## config.mk

```make
export PLATFORM = ihp-sg13g2
export DESIGN_NAME = mem_access_ctrl
export DESIGN_NICKNAME = d
export VERILOG_FILES = /design/src/rtl/mem_access_ctrl.sv
export SDC_FILE = /design/constraint.sdc
export NUM_CORES = 1
export LEC_CHECK = 0
export ABC_AREA = 1
export BUFFER_PORTS_ARGS = -buffer_cell sg13g2_buf_2
export CORE_ASPECT_RATIO = 0.7
export CORE_MARGIN = 20
export CORE_UTILIZATION = 45
export DETAILED_ROUTE_END_ITERATION = 10
export PLACE_DENSITY = 0.85
export SYNTH_ARGS = -nofsm -noshare
export SYNTH_HDL_FRONTEND = slang
export SYNTH_SLANG_ARGS = --single-unit
```

## constraint.sdc

```tcl
create_clock -name clk -period 2.25 [get_ports clk]
set_input_delay 0.1125 -clock clk [delete_from_list [all_inputs] [get_ports clk]]
set_output_delay 0.1125 -clock clk [all_outputs]
set_load 0.01 [all_outputs]
```

## src/rtl/mem_access_ctrl.sv

```systemverilog
// MEM-stage memory access controller: issues one request per memop, waits for ack or timeout, registers writeback.
// Optional misaligned-access trap enabled by defining MEM_ALIGN_CHECK_EN.
module mem_access_ctrl #(
   parameter int unsigned TIMEOUT = 255
) (
   input  logic        clk,
   input  logic        rst,
   input  logic        valid_MEM,
   input  logic        DM_w_MEM,
   input  logic        write_MEM,
   input  logic [4:0]  waddr_MEM,
   input  logic [1:0]  mux_wdata_MEM,
   input  logic [31:0] alu_MEM,
   input  logic [31:0] npc_MEM,
   input  logic [31:0] DM_wdata_MEM,
   output logic        mem_req,
   output logic        mem_we,
   output logic [31:0] mem_addr,
   output logic [31:0] mem_wdata,
   input  logic        mem_ack,
   input  logic [31:0] mem_rdata,
   output logic        stall,
   output logic        write_WB,
   output logic [4:0]  waddr_WB,
   output logic [31:0] wdata_WB,
   output logic        mem_err,
   output logic        misalign
);

   localparam int unsigned CW = (TIMEOUT > 1) ? $clog2(TIMEOUT) : 1;

   typedef enum logic [1:0] {S_IDLE, S_WAIT, S_DONE} state_t;

   state_t        state_q, state_d;
   logic [CW-1:0] cnt_q, cnt_d;
   logic          req_q, req_d;
   logic          we_q, we_d;
   logic [31:0]   addr_q, addr_d;
   logic [31:0]   wdata_q, wdata_d;
   logic          write_wb_q, write_wb_d;
   logic [4:0]    waddr_wb_q, waddr_wb_d;
   logic [31:0]   wdata_wb_q, wdata_wb_d;
   logic          err_q, err_d;
   logic          misalign_q, misalign_d;
   logic          memop;
   logic          mis_access;

   assign memop = valid_MEM & (DM_w_MEM | (mux_wdata_MEM == 2'b01));

`ifdef MEM_ALIGN_CHECK_EN
   assign mis_access = memop & (alu_MEM[1:0] != 2'b00);
`else
   assign mis_access = 1'b0;
`endif

   always_ff @(posedge clk or posedge rst) begin
      if (rst) begin
         state_q    <= S_IDLE;
         cnt_q      <= '0;
         req_q      <= 1'b0;
         we_q       <= 1'b0;
         addr_q     <= '0;
         wdata_q    <= '0;
         write_wb_q <= 1'b0;
         waddr_wb_q <= '0;
         wdata_wb_q <= '0;
         err_q      <= 1'b0;
         misalign_q <= 1'b0;
      end else begin
         state_q    <= state_d;
         cnt_q      <= cnt_d;
         req_q      <= req_d;
         we_q       <= we_d;
         addr_q     <= addr_d;
         wdata_q    <= wdata_d;
         write_wb_q <= write_wb_d;
         waddr_wb_q <= waddr_wb_d;
         wdata_wb_q <= wdata_wb_d;
         err_q      <= err_d;
         misalign_q <= misalign_d;
      end
   end

   always_comb begin
      state_d    = state_q;
      cnt_d      = cnt_q;
      req_d      = req_q;
      we_d       = we_q;
      addr_d     = addr_q;
      wdata_d    = wdata_q;
      write_wb_d = 1'b0;
      waddr_wb_d = waddr_wb_q;
      wdata_wb_d = wdata_wb_q;
      err_d      = err_q;
      misalign_d = 1'b0;
      case (state_q)
         S_IDLE: begin
            if (mis_access) begin
               misalign_d = 1'b1;
               state_d    = S_DONE;
            end else if (memop) begin
               addr_d  = {alu_MEM[31:2], 2'b00};
               we_d    = DM_w_MEM;
               wdata_d = DM_wdata_MEM;
               req_d   = 1'b1;
               cnt_d   = '0;
               state_d = S_WAIT;
            end else begin
               write_wb_d = valid_MEM & write_MEM;
               waddr_wb_d = waddr_MEM;
               wdata_wb_d = (mux_wdata_MEM == 2'b10) ? npc_MEM : alu_MEM;
            end
         end
         S_WAIT: begin
            // Ack is tested first so it wins over a simultaneous timeout.
            if (mem_ack) begin
               req_d   = 1'b0;
               state_d = S_DONE;
               if (!we_q) begin
                  write_wb_d = write_MEM;
                  waddr_wb_d = waddr_MEM;
                  wdata_wb_d = mem_rdata;
               end
            end else if (cnt_q == CW'(TIMEOUT - 1)) begin
               req_d   = 1'b0;
               err_d   = 1'b1;
               state_d = S_DONE;
            end else begin
               cnt_d = cnt_q + 1'b1;
            end
         end
         S_DONE: state_d = S_IDLE;
         default: state_d = S_IDLE;
      endcase
   end

   assign stall     = ((state_q == S_IDLE) & memop & ~mis_access) | (state_q == S_WAIT);
   assign mem_req   = req_q;
   assign mem_we    = we_q;
   assign mem_addr  = addr_q;
   assign mem_wdata = wdata_q;
   assign write_WB  = write_wb_q;
   assign waddr_WB  = waddr_wb_q;
   assign wdata_WB  = wdata_wb_q;
   assign mem_err   = err_q;
   assign misalign  = misalign_q;

endmodule

```

Word level (Yosys, flattened, before mapping)
Cells that the tools add are included.
Operators by class
  shift-type cells: 0
  multiply operators: 0
  bitwise logic cells: 6
  reductions and logical operators: 8
  equal/unequal tests: 11
  $add $sub $neg: 1
  order comparisons: 0
  multiplexer cells: 25
  div/mod/pow operators: 0
Operators with widths (number)
  $mux W32: 4
  $pmux W32 S2: 1
  $mux W8: 3
  $pmux W8 S2: 1
  $mux W5: 3
  $ne A2 B2 Y1 const B: 6
  $pmux W5 S2: 1
  $add A8 B1 Y8 const B: 1
  $eq A8 B8 Y1 const B: 1
  $reduce_and A4 Y1: 2
  $mux W1: 6
  $mux W2: 3
  $reduce_and A3 Y1: 2
  $eq A2 B1 Y1 const B: 2
  $pmux W1 S2: 2
  $pmux W2 S2: 1
  $reduce_and A2 Y1: 2
  $and A1 B1 Y1: 3
  $ne A3 B3 Y1 const B: 1
  $eq A2 B2 Y1 const B: 1
  $logic_not A2 Y1: 1
  $or A1 B1 Y1: 2
  $reduce_bool A2 Y1: 1
  $not A1 Y1: 1
Storage, ports and cells
  memories kept: 0
  latch bits: 0
  input bits: 141
  register bits: 113
  word-level logic and storage cells: 61
  output and inout bits: 107
  bits in writable memories: 0
  bits in read-only memories: 0

Logic depth before layout (Yosys ltp)
Gate-level depths: netlist of run 1.
  depth in word-level cells: 5
  depth in mapped cells: 10
  depth with buffers taken out: 8

Worst setup path before layout of run 1
OpenSTA, ideal clock, no wires.
  path type: reg2reg
  start: register state_q[1]
  end: register wdata_wb_q[0] (netlist: wdata_WB[0])
  buffers on the path: 3
  arrival time: 0.883 ns
  path slack: 1.249 ns
  period minus slack after synthesis: 1.001 ns
  library setup time: 0.119 ns
  stages on the path, launching flop included: 11
  required time: 2.131 ns
  cells stage by stage: dfrbpq_1 > inv_2 > nand2_2 > buf_8 > nor2_2 > inv_2 > nand3_1 > buf_8 > buf_16 > nand2_2 > nand2_1
On the way
  word-level cells in the longest chain between the ends: 3
  elaborated cells on any way between the ends: 8
  classes of those cells: eq/ne (4); mux (1); reduce/logical (3)
RTL lines
  from (decl): RTL line 34  | state_t state_q, state_d;
  from (signal assigned): RTL line 70  | state_q <= state_d;
  $eq A2 B1 Y1 or $logic_not A2 Y1 (tied branches): RTL line 96  | case (state_q)
  $ne A2 B2 Y1 (no source line) or $reduce_bool A2 Y1 (tied branches)
  $reduce_and A4 Y1 (no source line)
  to (signal assigned): RTL line 78  | wdata_wb_q <= wdata_wb_d;
  to (decl): RTL line 42  | logic [31:0] wdata_wb_q, wdata_wb_d;
Several ways; a longest one is shown, not always the timed one.
A chain may end at the register's enable or synchronous reset.

Worst setup path in the final report of run 1
  start: input port DM_w_MEM
  end: register wdata_q[13] (netlist: mem_wdata[13])
On the way
  word-level cells in the longest chain between the ends: 3
RTL lines
  from (decl): RTL line 9  | input logic DM_w_MEM,
  $or A1 B1 Y1: RTL line 48  | assign memop = valid_MEM & (DM_w_MEM | (mux_wdata_MEM == 2'b01));
  $and A1 B1 Y1: RTL line 48
  $reduce_and A2 Y1 (no source line)
  to (signal assigned): RTL line 75  | wdata_q <= wdata_d;
  to (decl): RTL line 39  | logic [31:0] wdata_q, wdata_d;
No other way between the ends.

==> metrics.md, run 1 <==
| Metric | Value |
|---|---|
| Status | complete, but fails checks |
| Failing checks | max-fanout violations |
| Mapped Area | 10,250 sq um |
| # setup viols final | 0 |
| Routed via count | 5,272 |
| Kind of critical path | in2reg |
| Library cells used by synthesis | 22 |
| Worst Hold Class | in2reg |
| RSZ-0062 raised after global routing | no |
| Setup WS pre-CTS | 830.1 ps |
| Synth top area cells | dfrbpq_1 54%, nand2_1 10%, mux2_1 9.9% |
| Hold-fix buffers, CTS | 75 |
| Ant diodes | 0 |
| Most Frequent Cell on Critical Path | buf_1 |
| Metal4 wire len | 648 um |
| Critical Path RT | 2480 ps |
| Crit end category | flop |
| Placed instance count | 853 |
| Startpoint Class | input pin |
| Sink Count | 113 |
| Reg2reg end | waddr_WB[0] |
| CTS max path bufs | 3 |
| Pwr Density | 670.9 nW/um^2 |
| R2R Setup Slk | 850 ps |
| Area of the core | 21,770 sq um |
| Routed vias/inst | 5.315 |
| First-pass GRT wire length | 42.70 mm |
| DR iter-0 viols | 273 |
| Crit path DAT | 1710 ps |
| Maximum vdd drop | 0.007724 V |
| Hpwl dp | 21.05 mm |
| Final core occ | 70.13% |
| Hold path start | mem_rdata[27] |
| Ys Warns | 1 |
| Hold path endpoint | wdata_WB[27] |
| Most used flip-flop cell after synthesis | dfrbpq_1 |
| Vias in the first global route | 5,572 |
| Initial antenna violation count | 0 |
| Highest cell delay on the worst timing path | 360 ps |
| Period minus WS final | 1472 ps |
| Crit Path Max Fanout | 8 |
| Max-fanout violation count | 1 |
| Setup Fix Bufs, Post-CTS | 0 |
| Worst path cell trace | dlygate4sd3_1 -> buf_2 -> inv_1 -> nand2_1 -> nand3_1 -> buf_1 -> buf_1 -> buf_1 -> mux2_1 |
| Total track usage | 10.34% |
| Drt wl/cell | 29.33 um |
| Largest net degree at the start of global routing | 17 |
| Worst skew pair latency | 360 ps |
| Skew final | 5.196 ps |
| Cell taking the most area after synthesis | dfrbpq_1 |
| Pre-antenna DRT Iters | 4 |
| Die width | 220.4 um |
| Final hold slack | 19.33 ps |
| Pleak | 554.1 nW |
| CP max stage cell | dlygate4sd3_1 |
| Measured slew at the worst slew-check pin | 270.6 ps |
| Design Area, Final | 15,270 sq um |
| Routed WL | 29.09 mm |
| Wire length on Metal2 | 15.28 mm |
| Fin. Hold Viols | 0 |
| Clk slew on worst S/H paths | 30 ps |
| Initial Util | 47.06% |
| Register area share after synthesis | 54.03% |
| R2R Path Start | state_q[1] |
| # resized after CTS | 0 |
| Final Max Slew Viols | 0 |
| Cts bufs inserted | 49 |
| IO Port Bufs | 244 |
| Nets | 1,120 |
| Period utilisation layout | 65.43% |
| Max-Cap Viols | 0 |
| Chip height | 166.2 um |
| Placed Area | 12,460 sq um |
| Share of the synthesized area in the top cell type | 54.03% |
| DR WL Metal3 | 13.17 mm |
| Antenna violation net count after detailed routing | 0 |
| Total power draw | 10.25 mW |
| Syn avg cell area | 17.76 sq um |
| Slew margin rel. | 89.21% |
| Worst hold path depth | 5 |
| # rows | 32 |
| Final GP Congestion | 0.5832 |
| R2r worst-path depth | 10 |
| Congestion Overflow GR | 0 |
| Post-Synthesis Cells | 577 |
| I/O pin count | 248 |
| Setup TNS | 0 ps |
| CTS Root Cell | buf_8 |
| Tapcell count | 0 |
| Finished Layout Cells | 992 |
| Fmax | 0.6793 GHz |
| DRC Markers | 0 |
| TritonCTS clock tree | done |
| Layout area overhead | 49.03% |
| Share of cells above drive strength 1 | 36.90% |
| Worst setup margin | 777.9 ps |
| Post-synthesis register bit count | 113 |
| DIE AREA | 36,630 sq um |
| Max H-tree Level | 5 |
==> cells by family (layout without fill, tap and decap cells) <==
logic type / count (synthesis) / in the layout / share of synthesized area [%]
DFF: 113 / 113 / 54.03
buffers and inverters: 55 / 468 / 5.985
AOI/OAI and AO/OA: 28 / 28 / 2.479
muxes: 56 / 56 / 9.917
other: 1 / 3 / 0.07083
and+or+nand+nor: 324 / 324 / 27.52
==> worst max-delay path by stage <==
stage                      from       endpoint  slack [ps]  cells after the start
6_report               DM_w_MEM  mem_wdata[13]         780                      9
5_1_grt                DM_w_MEM    waddr_WB[0]         670                     11
4_1_cts                DM_w_MEM    waddr_WB[0]         820                     11
3_5_place_dp   mux_wdata_MEM[1]    waddr_WB[0]         830                     11
3_3_place_gp   mux_wdata_MEM[1]   mem_addr[20]         860                      9
2_1_floorplan               rst       cnt_q[0]         940                      1
==> worst max-delay path, delay by kind of cell <==
family	cells	cell delay, ps
simple gates	2	180
buf+inv	6	1200
mux	1	210
==> flip-flops by register name (all words and copies together), names as in the netlist <==
name / flops
wdata_WB: 32
mem_we: 1
waddr_WB: 5
mem_wdata: 32
write_WB: 1
mem_err: 1
mem_addr: 30
state_q: 2
mem_req: 1
cnt_q: 8
==> cells in the mapped netlist, types with 2 or more instances <==
cell and count:
buf_8 5, buf_1 9, nor2_1 41, nand2_2 65, inv_2 2, nand3_1 10
nand2_1 147, a21oi_1 17, buf_2 14, buf_16 3, nor2_2 2, dfrbpq_1 113
buf_4 3, o21ai_1 11, mux2_1 56, nand2b_1 30, nand3b_1 27, inv_1 18
==> metal layers <==
layer | part of all wire, % | vias up | GRT usage, %
Metal5 | 0 | - | 0
Metal2 | 53 | 2418 | 25.76
Metal4 | 2.2 | 0 | 0.07156
Metal3 | 45 | 101 | 16.49
Metal1 | - | 2753 | -
==> power breakdown <==
| part | switching [mW] | internal, mW | total, mW |
|---|---|---|---|
| clock | 0.827 | 2.12 | 2.95 |
| sequential | 0.401 | 4.07 | 4.47 |
| combinational | 1.50 | 1.32 | 2.82 |
==> final cells by class <==
type                    count  area (sq um)
repair buffers            383          3912
inverters                  21         125.2
tie cells                   3         21.77
flip-flops and latches    113          5536
clock buffers              49          1504
clock inverters            15         81.65
fillers                   974          6503
multi-input cells         408          4090
==> cell usage in the layout (no fill, tap or decap), drive strengths merged <==
cell	n
nand3b	27
dfrbpq	113
nor2	43
nand2b	30
nand3	10
nor3	1
dlygate4sd3	75
mux2	56
tielo	3
nand4	1
buf	357
o21ai	11
a21oi	17
nand2	212
inv	36
(Power assumes the default switching activity.)
==> run 2, diff against run 1 <==
==> constraint.sdc (replaced) <==
create_clock -name clk -period 1.21 [get_ports clk]
set_input_delay 0.0605 -clock clk [delete_from_list [all_inputs] [get_ports clk]]
set_output_delay 0.0605 -clock clk [all_outputs]
set_load 0.01 [all_outputs]
==> metrics.md, run 2 (synthesis results as in run 1) <==
| Metric | Value |
|---|---|
| Initial antenna violation count | 0 (unchanged) |
| # setup viols final | 0 (unchanged) |
| Routed WL | 30.58 mm (+5.1%) |
| Routed via count | 5,645 (+7.1%) |
| Max H-tree Level | 5 (unchanged) |
| IO Port Bufs | 244 (unchanged) |
| Setup WS pre-CTS | 9.046 ps (-821.1 ps) |
| Vias in the first global route | 5,899 (+5.9%) |
| Ant diodes | 0 (unchanged) |
| Skew final | 7.309 ps (+2.112 ps) |
| First-pass GRT wire length | 44.78 mm (+4.9%) |
| I/O pin count | 248 (unchanged) |
| Hpwl dp | 21.11 mm (+0.31%) |
| CTS Root Cell | buf_8 |
| Clk slew on worst S/H paths | 20 ps (about the same) |
| Failing checks | max-fanout violations |
| Placed Area | 12,770 sq um (+2.5%) |
| Chip height | 166.2 um (unchanged) |
| Worst setup margin | 89.50 ps (-688.4 ps) |
| Period minus WS final | 1121 ps |
| Crit end category | flop |
| Die width | 220.4 um (unchanged) |
| Worst Hold Class | in2reg |
| Fmax | 0.8925 GHz |
| Max-fanout violation count | 1 (unchanged) |
| DRC Markers | 0 (unchanged) |
| # rows | 32 (unchanged) |
| Pleak | 537.0 nW (-3.1%) |
| Clock power share | 28.0% (-0.8 points) |
| Reg power frac | 42.5% (-1.2 points) |
| Slew margin rel. | 90.17% (+0.96 points) |
| Pre-antenna DRT Iters | 5 (+1) |
| Antenna violation net count after detailed routing | 0 (unchanged) |
| RSZ-0062 raised after global routing | yes |
| Measured slew at the worst slew-check pin | 246.5 ps (-24.06 ps) |
| Sw power | 5.209 mW (+91%) |
| Largest net degree at the start of global routing | 17 (unchanged) |
| Area of the core | 21,770 sq um (unchanged) |
| Maximum vdd drop | 0.04786 V (+520%) |
| Congestion Overflow GR | 0 (unchanged) |
| Internal power | 14.35 mW (+91%) |
| Most frequent cells in the layout | 258 x buf_2, 147 x nand2_1, 113 x dfrbpq_1 |
| Sink Count | 113 (unchanged) |
| Design Area, Final | 16,090 sq um (+5.4%) |
| Max-Cap Viols | 0 (unchanged) |
| Gate power share | 29.5% (+2.0 points) |
| CTS max path bufs | 3 (unchanged) |
| DR iter-0 viols | 306 (+12%) |
| Crit path DAT | 1360 ps (-350 ps) |
| Drt wl/cell | 29.46 um (+0.46%) |
| Period utilisation layout | 92.60% |
| Kind of critical path | reg2reg |
| Pwr Density | 1216 nW/um^2 (+81%) |
| Commonest non-fill, non-tap cell in the layout | buf_2 |
| Tapcell count | 0 (unchanged) |
| R2r worst-path depth | 6 (-4) |
| DIE AREA | 36,630 sq um (unchanged) |
| Critical Path RT | 1450 ps (-1030 ps) |
| Worst skew pair latency | 370 ps (about the same) |
| Layout area overhead | 57.04% |
| Final GP Congestion | 0.5810 (-0.38%) |
| Nets | 1,166 (+4.1%) |
| Final Max Slew Viols | 0 (unchanged) |
| Fin. Hold Viols | 0 (unchanged) |
| Crit Path Max Fanout | 8 (unchanged) |
| Startpoint Class | flop |
| Worst hold path depth | 5 (unchanged) |
| Cts bufs inserted | 49 (unchanged) |
| Status | complete, but fails checks |
| Total track usage | 10.94% (+0.60 points) |
| Initial Util | 47.06% (unchanged) |
| Sw Share | 26.63% (about the same) |
| Share of cells above drive strength 1 | 38.15% (+1.3 points) |
| TritonCTS clock tree | done |
| Routed vias/inst | 5.438 (+2.3%) |
==> run 2: cell types whose count changed in the layout (fill, tap and decap cells not counted) <==
| cell | before | now |
|---|---|---|
| inv_4 | 1 | 2 |
| buf_8 | 33 | 42 |
| buf_2 | 245 | 258 |
| dlygate4sd3_1 | 75 | 103 |
| buf_1 | 62 | 50 |
| buf_4 | 1 | 9 |
| inv_2 | 3 | 2 |
==> run 2: stage by stage <==
step / setup TNS, ps / utilization, % / hold slack, ps / total power [mW] / instances
after detailed placement: 0 / 58.64 / 224.7 / 13.69 / 868
final: 0 / 73.90 / 6.318 / 19.56 / 1038
after global routing: -34.82 / 73.90 / 7.496 / 20.47 / 1038
after global placement: 0 / 58.61 / 227.0 / 13.54 / 867
after floorplan: 0 / - / 139.9 / 11.44 / 579
after CTS: 0 / 73.58 / 1.354 / 19.43 / 1034
==> run 2: path summary, 6_finish.rpt <==
| kind | startpoint | end | slack (ps) |
|---|---|---|---|
| worst max-delay path | state_q[0] | mem_wdata[2] | 90 |
| worst min-delay path | mem_rdata[16] | wdata_WB[16] | 6 |
| worst max register to register | state_q[0] | mem_wdata[2] | 90 |
| worst min register to register | wdata_WB[15] | wdata_WB[15] | 290 |
| max in group asynchronous | rst | wdata_WB[21] | 370 |
| min in group asynchronous | rst | wdata_WB[17] | 400 |
==> run 2: critical path, cell delays in order, from the launching register on <==
cell and delay, ps:
dfrbpq_1 200, nor2_1 100, nand3_1 110, buf_1 120, buf_8 100, buf_1 180
mux2_1 190
==> run 2: power groups by stage <==
stage	registers [mW]	logic [mW]	clock network (mW)
after floorplan	8.50	2.94	0
after CTS	8.27	5.64	5.52
after detailed placement	8.28	5.40	0
after global routing	8.43	6.28	5.76
final	8.31	5.78	5.48
after global placement	8.25	5.29	0
==> run 2: layout make-up <==
| type | instances | area, sq um |
|---|---|---|
| Clock inverter | 15 | 81.65 |
| Tie cell | 3 | 21.77 |
| Multi-Input combinational cell | 408 | 4090 |
| Clock buffer | 49 | 1504 |
| Fill cell | 867 | 5683 |
| Timing Repair Buffer | 429 | 4728 |
| Sequential cell | 113 | 5536 |
| Inverter | 21 | 128.8 |
==> run 2: layer usage <==
metal	wire length, um	track usage [%]	up-vias
Metal5	16	0	-
Metal2	15400	27.10	2617
Metal3	13570	17.18	188
Metal1	-	-	2838
Metal4	1596	0.5487	2
==> run 2: timing repair <==
action | CTS | global route
setup endpoints to repair | 0 | 40
setup buffers | 0 | 3
hold buffers | 102 | 1
hold endpoints to repair | 101 | 2
resized for setup | 0 | 6
